File: config.mk
export PLATFORM = asap7
export DESIGN_NAME = mem_arbiter_flat
export DESIGN_NICKNAME = d
export VERILOG_FILES = /design/src/rtl/mem_arbiter_pkg.sv /design/src/rtl/mem_arbiter_if.sv /design/src/rtl/mem_arbiter.sv /design/src/flat_wrapper.sv
export SDC_FILE = /design/constraint.sdc
export NUM_CORES = 1
export LEC_CHECK = 0
export BUFFER_PORTS_ARGS = -buffer_cell BUFx2_ASAP7_75t_R
export CORE_ASPECT_RATIO = 1.2
export CORE_UTILIZATION = 40
export CORNER = BC
export DETAILED_ROUTE_END_ITERATION = 16
export GPL_ROUTABILITY_DRIVEN = 0
export MAX_ROUTING_LAYER = M5
export PLACE_DENSITY = 0.71
export SLEW_MARGIN = 30
export SYNTH_ARGS = -nofsm -noshare
export SYNTH_HDL_FRONTEND = slang
export SYNTH_SLANG_ARGS = --single-unit
File: constraint.sdc
# times in ps, capacitances in fF
create_clock -name clk -period 170 [get_ports clk]
set_clock_uncertainty 15 [all_clocks]
set_input_delay 25.5 -clock clk [delete_from_list [all_inputs] [get_ports clk]]
set_output_delay 25.5 -clock clk [all_outputs]
set_load 0.5 [all_outputs]
File: src/rtl/mem_arbiter_pkg.sv
// Shared types for the IF/MEM SRAM arbiter: word width, FSM states and grant owner.
package mem_arbiter_pkg;

  localparam int unsigned WORD_W = 16;

  typedef logic [WORD_W-1:0] word_t;

  typedef enum logic [2:0] {
    S_IDLE     = 3'd0,
    S_RD       = 3'd1,
    S_WR_SETUP = 3'd2,
    S_WR_PULSE = 3'd3,
    S_WR_HOLD  = 3'd4,
    S_DONE     = 3'd5
  } state_t;

  typedef enum logic {
    OWNER_IF  = 1'b0,
    OWNER_MEM = 1'b1
  } owner_t;

endpackage

File: src/rtl/mem_arbiter_if.sv
// Pipeline-side request/ready handshakes plus SRAM pin bundle of the arbiter.
interface mem_arbiter_if;
  import mem_arbiter_pkg::*;

  logic  if_req;
  word_t if_addr;
  word_t if_rdata;
  logic  if_ready;

  logic  mem_req;
  logic  mem_we;
  word_t mem_addr;
  word_t mem_wdata;
  word_t mem_rdata;
  logic  mem_ready;
  logic  hold;

  word_t ram_addr;
  word_t ram_dout;
  logic  ram_dout_en;
  word_t ram_din;
  logic  ram_ce_n;
  logic  ram_oe_n;
  logic  ram_we_n;

  modport slave (
    input  if_req, if_addr, mem_req, mem_we, mem_addr, mem_wdata, ram_din,
    output if_rdata, if_ready, mem_rdata, mem_ready, hold,
           ram_addr, ram_dout, ram_dout_en, ram_ce_n, ram_oe_n, ram_we_n
  );

  modport master (
    output if_req, if_addr, mem_req, mem_we, mem_addr, mem_wdata, ram_din,
    input  if_rdata, if_ready, mem_rdata, mem_ready, hold,
           ram_addr, ram_dout, ram_dout_en, ram_ce_n, ram_oe_n, ram_we_n
  );
endinterface

File: src/rtl/mem_arbiter.sv
// Single-port SRAM controller shared by fetch and MEM stage; MEM wins arbitration,
// strobes are sequenced by a small FSM and all pin/ready outputs are registered.
module mem_arbiter
  import mem_arbiter_pkg::*;
#(
  parameter int unsigned RD_CYCLES = 1,
  parameter int unsigned WR_CYCLES = 1
) (
  input  logic         clk,
  input  logic         rst,
  mem_arbiter_if.slave bus
);

  localparam int unsigned MAX_CYC = (RD_CYCLES > WR_CYCLES) ? RD_CYCLES : WR_CYCLES;
  localparam int unsigned CNT_W   = (MAX_CYC > 1) ? $clog2(MAX_CYC) : 1;
  localparam logic [CNT_W-1:0] RD_LAST = CNT_W'(RD_CYCLES - 1);
  localparam logic [CNT_W-1:0] WR_LAST = CNT_W'(WR_CYCLES - 1);

  state_t           state, state_nxt;
  owner_t           owner, owner_nxt;
  logic [CNT_W-1:0] cnt, cnt_nxt;
  word_t            addr_nxt, dout_nxt;
  logic             ce_n_nxt, oe_n_nxt, we_n_nxt, dout_en_nxt;
  logic             if_ready_nxt, mem_ready_nxt, capture;

  always_ff @(posedge clk) begin
    if (rst) begin
      state           <= S_IDLE;
      owner           <= OWNER_IF;
      cnt             <= '0;
      bus.ram_addr    <= '0;
      bus.ram_dout    <= '0;
      bus.ram_dout_en <= 1'b0;
      bus.ram_ce_n    <= 1'b1;
      bus.ram_oe_n    <= 1'b1;
      bus.ram_we_n    <= 1'b1;
      bus.if_ready    <= 1'b0;
      bus.mem_ready   <= 1'b0;
      bus.if_rdata    <= '0;
      bus.mem_rdata   <= '0;
    end else begin
      state           <= state_nxt;
      owner           <= owner_nxt;
      cnt             <= cnt_nxt;
      bus.ram_addr    <= addr_nxt;
      bus.ram_dout    <= dout_nxt;
      bus.ram_dout_en <= dout_en_nxt;
      bus.ram_ce_n    <= ce_n_nxt;
      bus.ram_oe_n    <= oe_n_nxt;
      bus.ram_we_n    <= we_n_nxt;
      bus.if_ready    <= if_ready_nxt;
      bus.mem_ready   <= mem_ready_nxt;
      if (capture && owner == OWNER_IF)  bus.if_rdata  <= bus.ram_din;
      if (capture && owner == OWNER_MEM) bus.mem_rdata <= bus.ram_din;
    end
  end

  // Pin levels are decoded for the state being entered, so the registered
  // strobes line up with the state they belong to.
  always_comb begin
    state_nxt     = state;
    owner_nxt     = owner;
    cnt_nxt       = cnt;
    addr_nxt      = bus.ram_addr;
    dout_nxt      = bus.ram_dout;
    ce_n_nxt      = 1'b1;
    oe_n_nxt      = 1'b1;
    we_n_nxt      = 1'b1;
    dout_en_nxt   = 1'b0;
    if_ready_nxt  = 1'b0;
    mem_ready_nxt = 1'b0;
    capture       = 1'b0;
    unique case (state)
      S_IDLE: begin
        if (bus.mem_req) begin
          owner_nxt = OWNER_MEM;
          addr_nxt  = bus.mem_addr;
          dout_nxt  = bus.mem_wdata;
          cnt_nxt   = '0;
          ce_n_nxt  = 1'b0;
          if (bus.mem_we) begin
            state_nxt   = S_WR_SETUP;
            dout_en_nxt = 1'b1;
          end else begin
            state_nxt = S_RD;
            oe_n_nxt  = 1'b0;
          end
        end else if (bus.if_req) begin
          owner_nxt = OWNER_IF;
          addr_nxt  = bus.if_addr;
          cnt_nxt   = '0;
          state_nxt = S_RD;
          ce_n_nxt  = 1'b0;
          oe_n_nxt  = 1'b0;
        end
      end
      S_RD: begin
        if (cnt == RD_LAST) begin
          state_nxt = S_DONE;
          capture   = 1'b1;
          if (owner == OWNER_MEM) mem_ready_nxt = 1'b1;
          else                    if_ready_nxt  = 1'b1;
        end else begin
          cnt_nxt  = cnt + CNT_W'(1);
          ce_n_nxt = 1'b0;
          oe_n_nxt = 1'b0;
        end
      end
      S_WR_SETUP: begin
        state_nxt   = S_WR_PULSE;
        cnt_nxt     = '0;
        ce_n_nxt    = 1'b0;
        we_n_nxt    = 1'b0;
        dout_en_nxt = 1'b1;
      end
      S_WR_PULSE: begin
        ce_n_nxt    = 1'b0;
        dout_en_nxt = 1'b1;
        if (cnt == WR_LAST) begin
          state_nxt = S_WR_HOLD;
        end else begin
          cnt_nxt  = cnt + CNT_W'(1);
          we_n_nxt = 1'b0;
        end
      end
      S_WR_HOLD: begin
        state_nxt     = S_DONE;
        mem_ready_nxt = 1'b1;
      end
      S_DONE:  state_nxt = S_IDLE;
      default: state_nxt = S_IDLE;
    endcase
  end

  assign bus.hold = bus.mem_req & ~bus.mem_ready;

endmodule
File: src/flat_wrapper.sv
// flat-port wrapper written by rule: the top's interface ports become plain ports
module mem_arbiter_flat import mem_arbiter_pkg::*;
#(
  parameter int unsigned RD_CYCLES = 1,
  parameter int unsigned WR_CYCLES = 1
)
  (clk, rst, bus_if_req, bus_if_addr, bus_mem_req, bus_mem_we, bus_mem_addr, bus_mem_wdata, bus_ram_din, bus_if_rdata, bus_if_ready, bus_mem_rdata, bus_mem_ready, bus_hold, bus_ram_addr, bus_ram_dout, bus_ram_dout_en, bus_ram_ce_n, bus_ram_oe_n, bus_ram_we_n);
  mem_arbiter_if bus_i ();
  input  logic clk;
  input  logic rst;
  input wire logic [$bits(bus_i.if_req)-1:0] bus_if_req;
  input wire logic [$bits(bus_i.if_addr)-1:0] bus_if_addr;
  input wire logic [$bits(bus_i.mem_req)-1:0] bus_mem_req;
  input wire logic [$bits(bus_i.mem_we)-1:0] bus_mem_we;
  input wire logic [$bits(bus_i.mem_addr)-1:0] bus_mem_addr;
  input wire logic [$bits(bus_i.mem_wdata)-1:0] bus_mem_wdata;
  input wire logic [$bits(bus_i.ram_din)-1:0] bus_ram_din;
  output wire logic [$bits(bus_i.if_rdata)-1:0] bus_if_rdata;
  output wire logic [$bits(bus_i.if_ready)-1:0] bus_if_ready;
  output wire logic [$bits(bus_i.mem_rdata)-1:0] bus_mem_rdata;
  output wire logic [$bits(bus_i.mem_ready)-1:0] bus_mem_ready;
  output wire logic [$bits(bus_i.hold)-1:0] bus_hold;
  output wire logic [$bits(bus_i.ram_addr)-1:0] bus_ram_addr;
  output wire logic [$bits(bus_i.ram_dout)-1:0] bus_ram_dout;
  output wire logic [$bits(bus_i.ram_dout_en)-1:0] bus_ram_dout_en;
  output wire logic [$bits(bus_i.ram_ce_n)-1:0] bus_ram_ce_n;
  output wire logic [$bits(bus_i.ram_oe_n)-1:0] bus_ram_oe_n;
  output wire logic [$bits(bus_i.ram_we_n)-1:0] bus_ram_we_n;
  assign bus_i.if_req = bus_if_req;
  assign bus_i.if_addr = bus_if_addr;
  assign bus_i.mem_req = bus_mem_req;
  assign bus_i.mem_we = bus_mem_we;
  assign bus_i.mem_addr = bus_mem_addr;
  assign bus_i.mem_wdata = bus_mem_wdata;
  assign bus_i.ram_din = bus_ram_din;
  assign bus_if_rdata = bus_i.if_rdata;
  assign bus_if_ready = bus_i.if_ready;
  assign bus_mem_rdata = bus_i.mem_rdata;
  assign bus_mem_ready = bus_i.mem_ready;
  assign bus_hold = bus_i.hold;
  assign bus_ram_addr = bus_i.ram_addr;
  assign bus_ram_dout = bus_i.ram_dout;
  assign bus_ram_dout_en = bus_i.ram_dout_en;
  assign bus_ram_ce_n = bus_i.ram_ce_n;
  assign bus_ram_oe_n = bus_i.ram_oe_n;
  assign bus_ram_we_n = bus_i.ram_we_n;
  mem_arbiter #(.RD_CYCLES(RD_CYCLES), .WR_CYCLES(WR_CYCLES)) u_core (.clk(clk), .rst(rst), .bus(bus_i));
endmodule
* Word level (Yosys, flattened, before mapping) *
Index checks and enable logic that the tools add are counted.

word-level totals
  bits of input ports = 69
  bits in registers = 75
  logic and storage cells = 65
  output and inout port bits = 71

cells by class
  mux-type cells = 28
  add/sub/neg operators = 1
  bitwise operators = 4
  equal/unequal tests = 7
  reduce and logical (&&, ||, !) cells = 12

operator list
  cell                   count
  $mux W16               2
  $pmux W3 S5            1
  $mux W1                14
  $mux W3                4
  $pmux W1 S2            4
  $eq A3 B2 Y1 const B   2
  $pmux W1 S3            2
  $reduce_and A2 Y1      3
  $ne A2 B2 Y1 const B   2
  $reduce_or A2 Y1       2
  $eq A3 B1 Y1 const B   1
  $eq A3 B3 Y1 const B   1
  $logic_not A3 Y1       1
  $ne A3 B3 Y1 const B   1
  $not A1 Y1             3
  $reduce_and A3 Y1      1
  $reduce_bool A3 Y1     1
  $reduce_or A3 Y1       1
  $logic_and A1 B1 Y1    2
  $mux W2                1
  $reduce_bool A2 Y1     1
  $add A1 B1 Y1 const B  1
  $and A1 B1 Y1          1

* Depth between registers and ports, before layout *
  word-level depth = 4
  mapped depth = 6
  mapped depth without buffers = 3

* Worst setup path before layout *
Ideal clock, no wire load.

  kind = reg2reg
  start point = reg u_core.state[2]
  end point = reg u_core.state[1]
  required time = 139.8 ps
  arrival time = 143.9 ps
  setup time = 15.2 ps
  path buffers = 3
  path slack = -4.1 ps
  stages on the path, launching flop included = 7
  period minus slack after synthesis = 174.1 ps
  path through = DFFHQNx1 > BUFx6f > AND4x1 > BUFx6f > BUFx12f > AO32x1 > AND3x2

on the way
  cells in the longest elaborated chain, start to end = 3
  elaborated cells on any way between the ends = 10
  classes of those cells = 7 x eq/ne; 1 x mux; 2 x reduce/logical

RTL lines
  element                                                 line               RTL
  start: declaration                                      mem_arbiter.sv:19  state_t state, state_nxt;
  start signal: assignment                                mem_arbiter.sv:42  state <= state_nxt;
  $eq A3 B2 Y1 (tied with other cells)                    mem_arbiter.sv:73  unique case (state)
  $ne A2 B2 Y1 (no line) or $ne A3 B3 Y1 (tied branches)  -
  $reduce_and A3 Y1 (no line)                             -

Several ways; a longest one is shown, not always the timed one.
A chain may end at the register's enable or synchronous reset.

* Worst setup path after layout *
  start point = reg u_core.state[2]
  end point = reg, netlist name u_core.bus.ram_dout[8]

on the way
  cells in the longest elaborated chain, start to end = 2

RTL lines
  element                      line
  $logic_not A3 Y1             mem_arbiter.sv:73
  $reduce_and A2 Y1 (no line)  -

Every way passes these cells.

==> impl_results.md <==
* Die width at approximately 12 um
* M4 Wirelength at 94 um
* Port bufs at approximately 140
* Area after DPL at 59.4 um2
* Core ar. at 118 um2
* P per Cell Area at about 28000 nW/um2
* ANT nets after route at 0
* # setup viols final at 0
* Clock Path Buffers at 2
* Max_cap viols at 0
* Mean number of vias per cell at approximately 6.2
* Worst-path fanout max at 11
* M3 wire len at about 550 um
* Peak VDD IR at 8.15 mV
* Global-route wire length before repair at between 1500 and 2000 um
* DRT Pass-1 Iters at 4
* Synth Register Bits at 74
* Yosys top cell by area: DFFHQNx1
* Vias at between 4000 and 5000
* CP Cell Sequence: AND4x1, BUFx6f, OR2x4, OA211x2
* I/O Pins at between 100 and 150
* Placed wire-length estimate at between 800 and 900 um
* CP Data Required Time at between 150 and 200 ps
* Slew @ Worst Pin at ~61 ps
* Post-synthesis sequential area ratio at 45.1%
* Initial DRC Count at 130
* Crit path largest cell delay at 53 ps
* Setup TNS at 0 ps
* Num rows at 44
* Crit-path slowest cell: DFFHQNx2
* Cells after synthesis at around 370
* Synthesis-to-layout area growth at 36.9%
* CTS tree: done
* Antenna diodes at 0
* Power after layout at approximately 0.0018 W
* Final instance area at ~66 um2
* Nets at 637
* GRT Overall Usage at a little over a tenth
* Vias in the first global route at 4081
* Worst skew pair latency at 46 ps
* Max Clk Rate at 6.01 GHz
* Endpoint class of the critical path: flip-flop
* Fin crit share at ~100%
* Die Area at about 170 um2
* Warnings, synthesis at 1
* Overflow after GRT at 0
* CTS buffer count at 9
* Syn nets at 442
* Post-synthesis cell type count at 25
* Max H-tree Level at 3
* Post-Syn Area at ~48 um2
* Most area-consuming cells after synthesis: DFFHQNx1 (45%), OA211x2 (16%), OR4x1 (7.2%), INVx1 (6.9%), AO21x1 (6.2%)
* Fraction of layout cells with a size suffix above 1 at between 60% and 70%
* M2 WL at 432 um
* Kind of critical path: reg -> reg
* Routed wire length at around 1100 um
* Clock sink total at 74
* Rel. slew slack at 81.1%
* Starting Density at around two fifths
* Final Hold Viols at 0
* Finished Core Util at between 50% and 60%
* RSZ-0062 raised after global routing: no
* Die Y at about 14 um
* Pins Over Slew Limit at 0
* Routed length per instance at about 1.7 um
* Status: finished, final reports clean
* Tmin final at about 170 ps
* CTS root buf: BUFx4
* DRC at 0
* Avg Inst Size Synth at ~0.13 um2
* Critical Path Start Type: flip-flop
* Largest net degree at the start of global routing at 48
* Share of the synthesized area in the top cell type at a little under half
* LEAKAGE at 41.8 nW
* Clock transition at path regs at approximately 18 ps
* Hold WC Path Type: in -> reg
* Critical Path AT at 190 ps
[cell families after synthesis]
group	share of synthesized area [%]
AND/OR/NAND/NOR	17.7
AO/OA/AOI/OAI	23.4
adder cells (fa/ha/maj)	0.274
flip-flops	45.1
buffers and inverters	13.6
[critical path: cells and delay by family (launching register included)]
kind | cells | cell delay [ps]
buffers and inverters | 1 | 19
AO/OA/AOI/OAI | 1 | 19
AND/OR/NAND/NOR | 2 | 52
flip-flops | 1 | 53
[final cells by class]
class	instances	area, um2
Clock inverter	1	0.0729
Clock buffer	15	1.60
Tap cell	88	2.57
Sequential cell	74	21.6
Fill cell	624	52.5
Multi-Input combinational cell	191	20.0
Timing Repair Buffer	215	16.3
Inverter	77	3.38
[what timing repair did]
item / 4_1_cts / 5_1_grt
pin swaps: 1 / 1
hold endpoints to repair: 41 / 1
gates resized for setup: 2 / 3
hold buffers: 56 / 1
setup endpoints to repair: 21 / 39
setup buffers: 0 / 1
gates cloned: 1 / 0
[per-stage QoR]
step | setup slack (ps) | instances | hold WS [ps]
final | 3.55 | 661 | 1.66
after global routing | 0.0949 | 661 | 0.0288
after CTS | 2.28 | 659 | 0.380
after detailed placement | -9.56 | 586 | 22.4
after global placement | -6.44 | 586 | 22.4
after floorplan | -3.44 | 373 | 5.23
[sequential cells by signal, summed over array words and instances, names as in the netlist]
| register | flops |
|---|---|
| u_core.owner | 1 |
| u_core.bus.ram_dout | 16 |
| u_core.state | 3 |
| u_core.bus.ram_oe_n | 1 |
| u_core.bus.ram_addr | 16 |
| u_core.bus.if_rdata | 16 |
| u_core.bus.mem_rdata | 16 |
| u_core.bus.if_ready | 1 |
| u_core.bus.ram_we_n | 1 |
| u_core.bus.ram_ce_n | 1 |
| u_core.bus.ram_dout_en | 1 |
| u_core.bus.mem_ready | 1 |
[final timing paths]
check / startpoint / endpoint / slack (ps) / depth (start not counted)
worst max-delay path: u_core.state[2]$_SDFFE_PP0P_ / u_core.bus.ram_dout[8]$_SDFFE_PP0P_ / 4 / 4
worst min-delay path: bus_ram_din[2] / u_core.bus.mem_rdata[2]$_SDFFE_PP0P_ / 2 / 3
worst max register to register: u_core.state[2]$_SDFFE_PP0P_ / u_core.bus.ram_dout[8]$_SDFFE_PP0P_ / 4 / 4
worst min register to register: u_core.bus.mem_rdata[5]$_SDFFE_PP0P_ / u_core.bus.mem_rdata[5]$_SDFFE_PP0P_ / 37 / 2
[cells in the final DEF (no fill, tap or decap)]
cell type,instances
OA211x2,67
BUFx6f,6
AND3x1,3
MAJx2,1
AO21x1,34
BUFx3,12
DFFHQNx2,3
INVx2,1
AND4x1,2
BUFx4,9
BUFx12,1
BUFx2,199
AND3x4,1
OR3x2,1
AO32x1,1
OA21x2,2
AOI21x1,1
OR2x2,8
AND3x2,2
BUFx4f,3
NAND2x1,1
OR2x4,9
DFFHQNx1,71
INVx1,76
NAND2x2,3
AND2x2,20
AND2x4,1
INVx3,1
OR4x1,34
[routing by layer]
| layer | track usage (%) | vias to the layer above | share of wire [%] |
|---|---|---|---|
| M1 | - | 1658 | - |
| M2 | 17.0 | 2084 | 38 |
| M3 | 16.7 | 272 | 48 |
| M4 | 2.62 | 76 | 8.2 |
| M5 | 4.14 | 0 | 6.0 |
| M6 | - | 0 | 0 |
| M7 | - | - | 0 |
[power by group]
part	switching [W]	leakage, nW	internal (W)
clock	0.000224	1.27	0.000219
combinational	0.000238	28.5	0.000329
sequential	0.0000281	12.0	0.000783
total	0.000490	41.8	0.00133
[Yosys cell counts]
cell,count
BUFx12f,1
BUFx3,6
AND2x4,1
BUFx2,18
MAJx2,1
AND4x1,2
OR4x1,34
NAND2x1,1
OR2x4,9
DFFHQNx1,74
AO21x1,34
OA211x2,67
AND3x1,4
AOI21x1,1
AND3x4,1
OR2x2,8
INVx2,1
AND3x2,1
NAND2x2,2
OA21x2,2
AO32x1,1
INVx1,76
OR3x2,1
BUFx6f,7
AND2x2,20
Note: power is estimated with default switching activity, not from simulation.
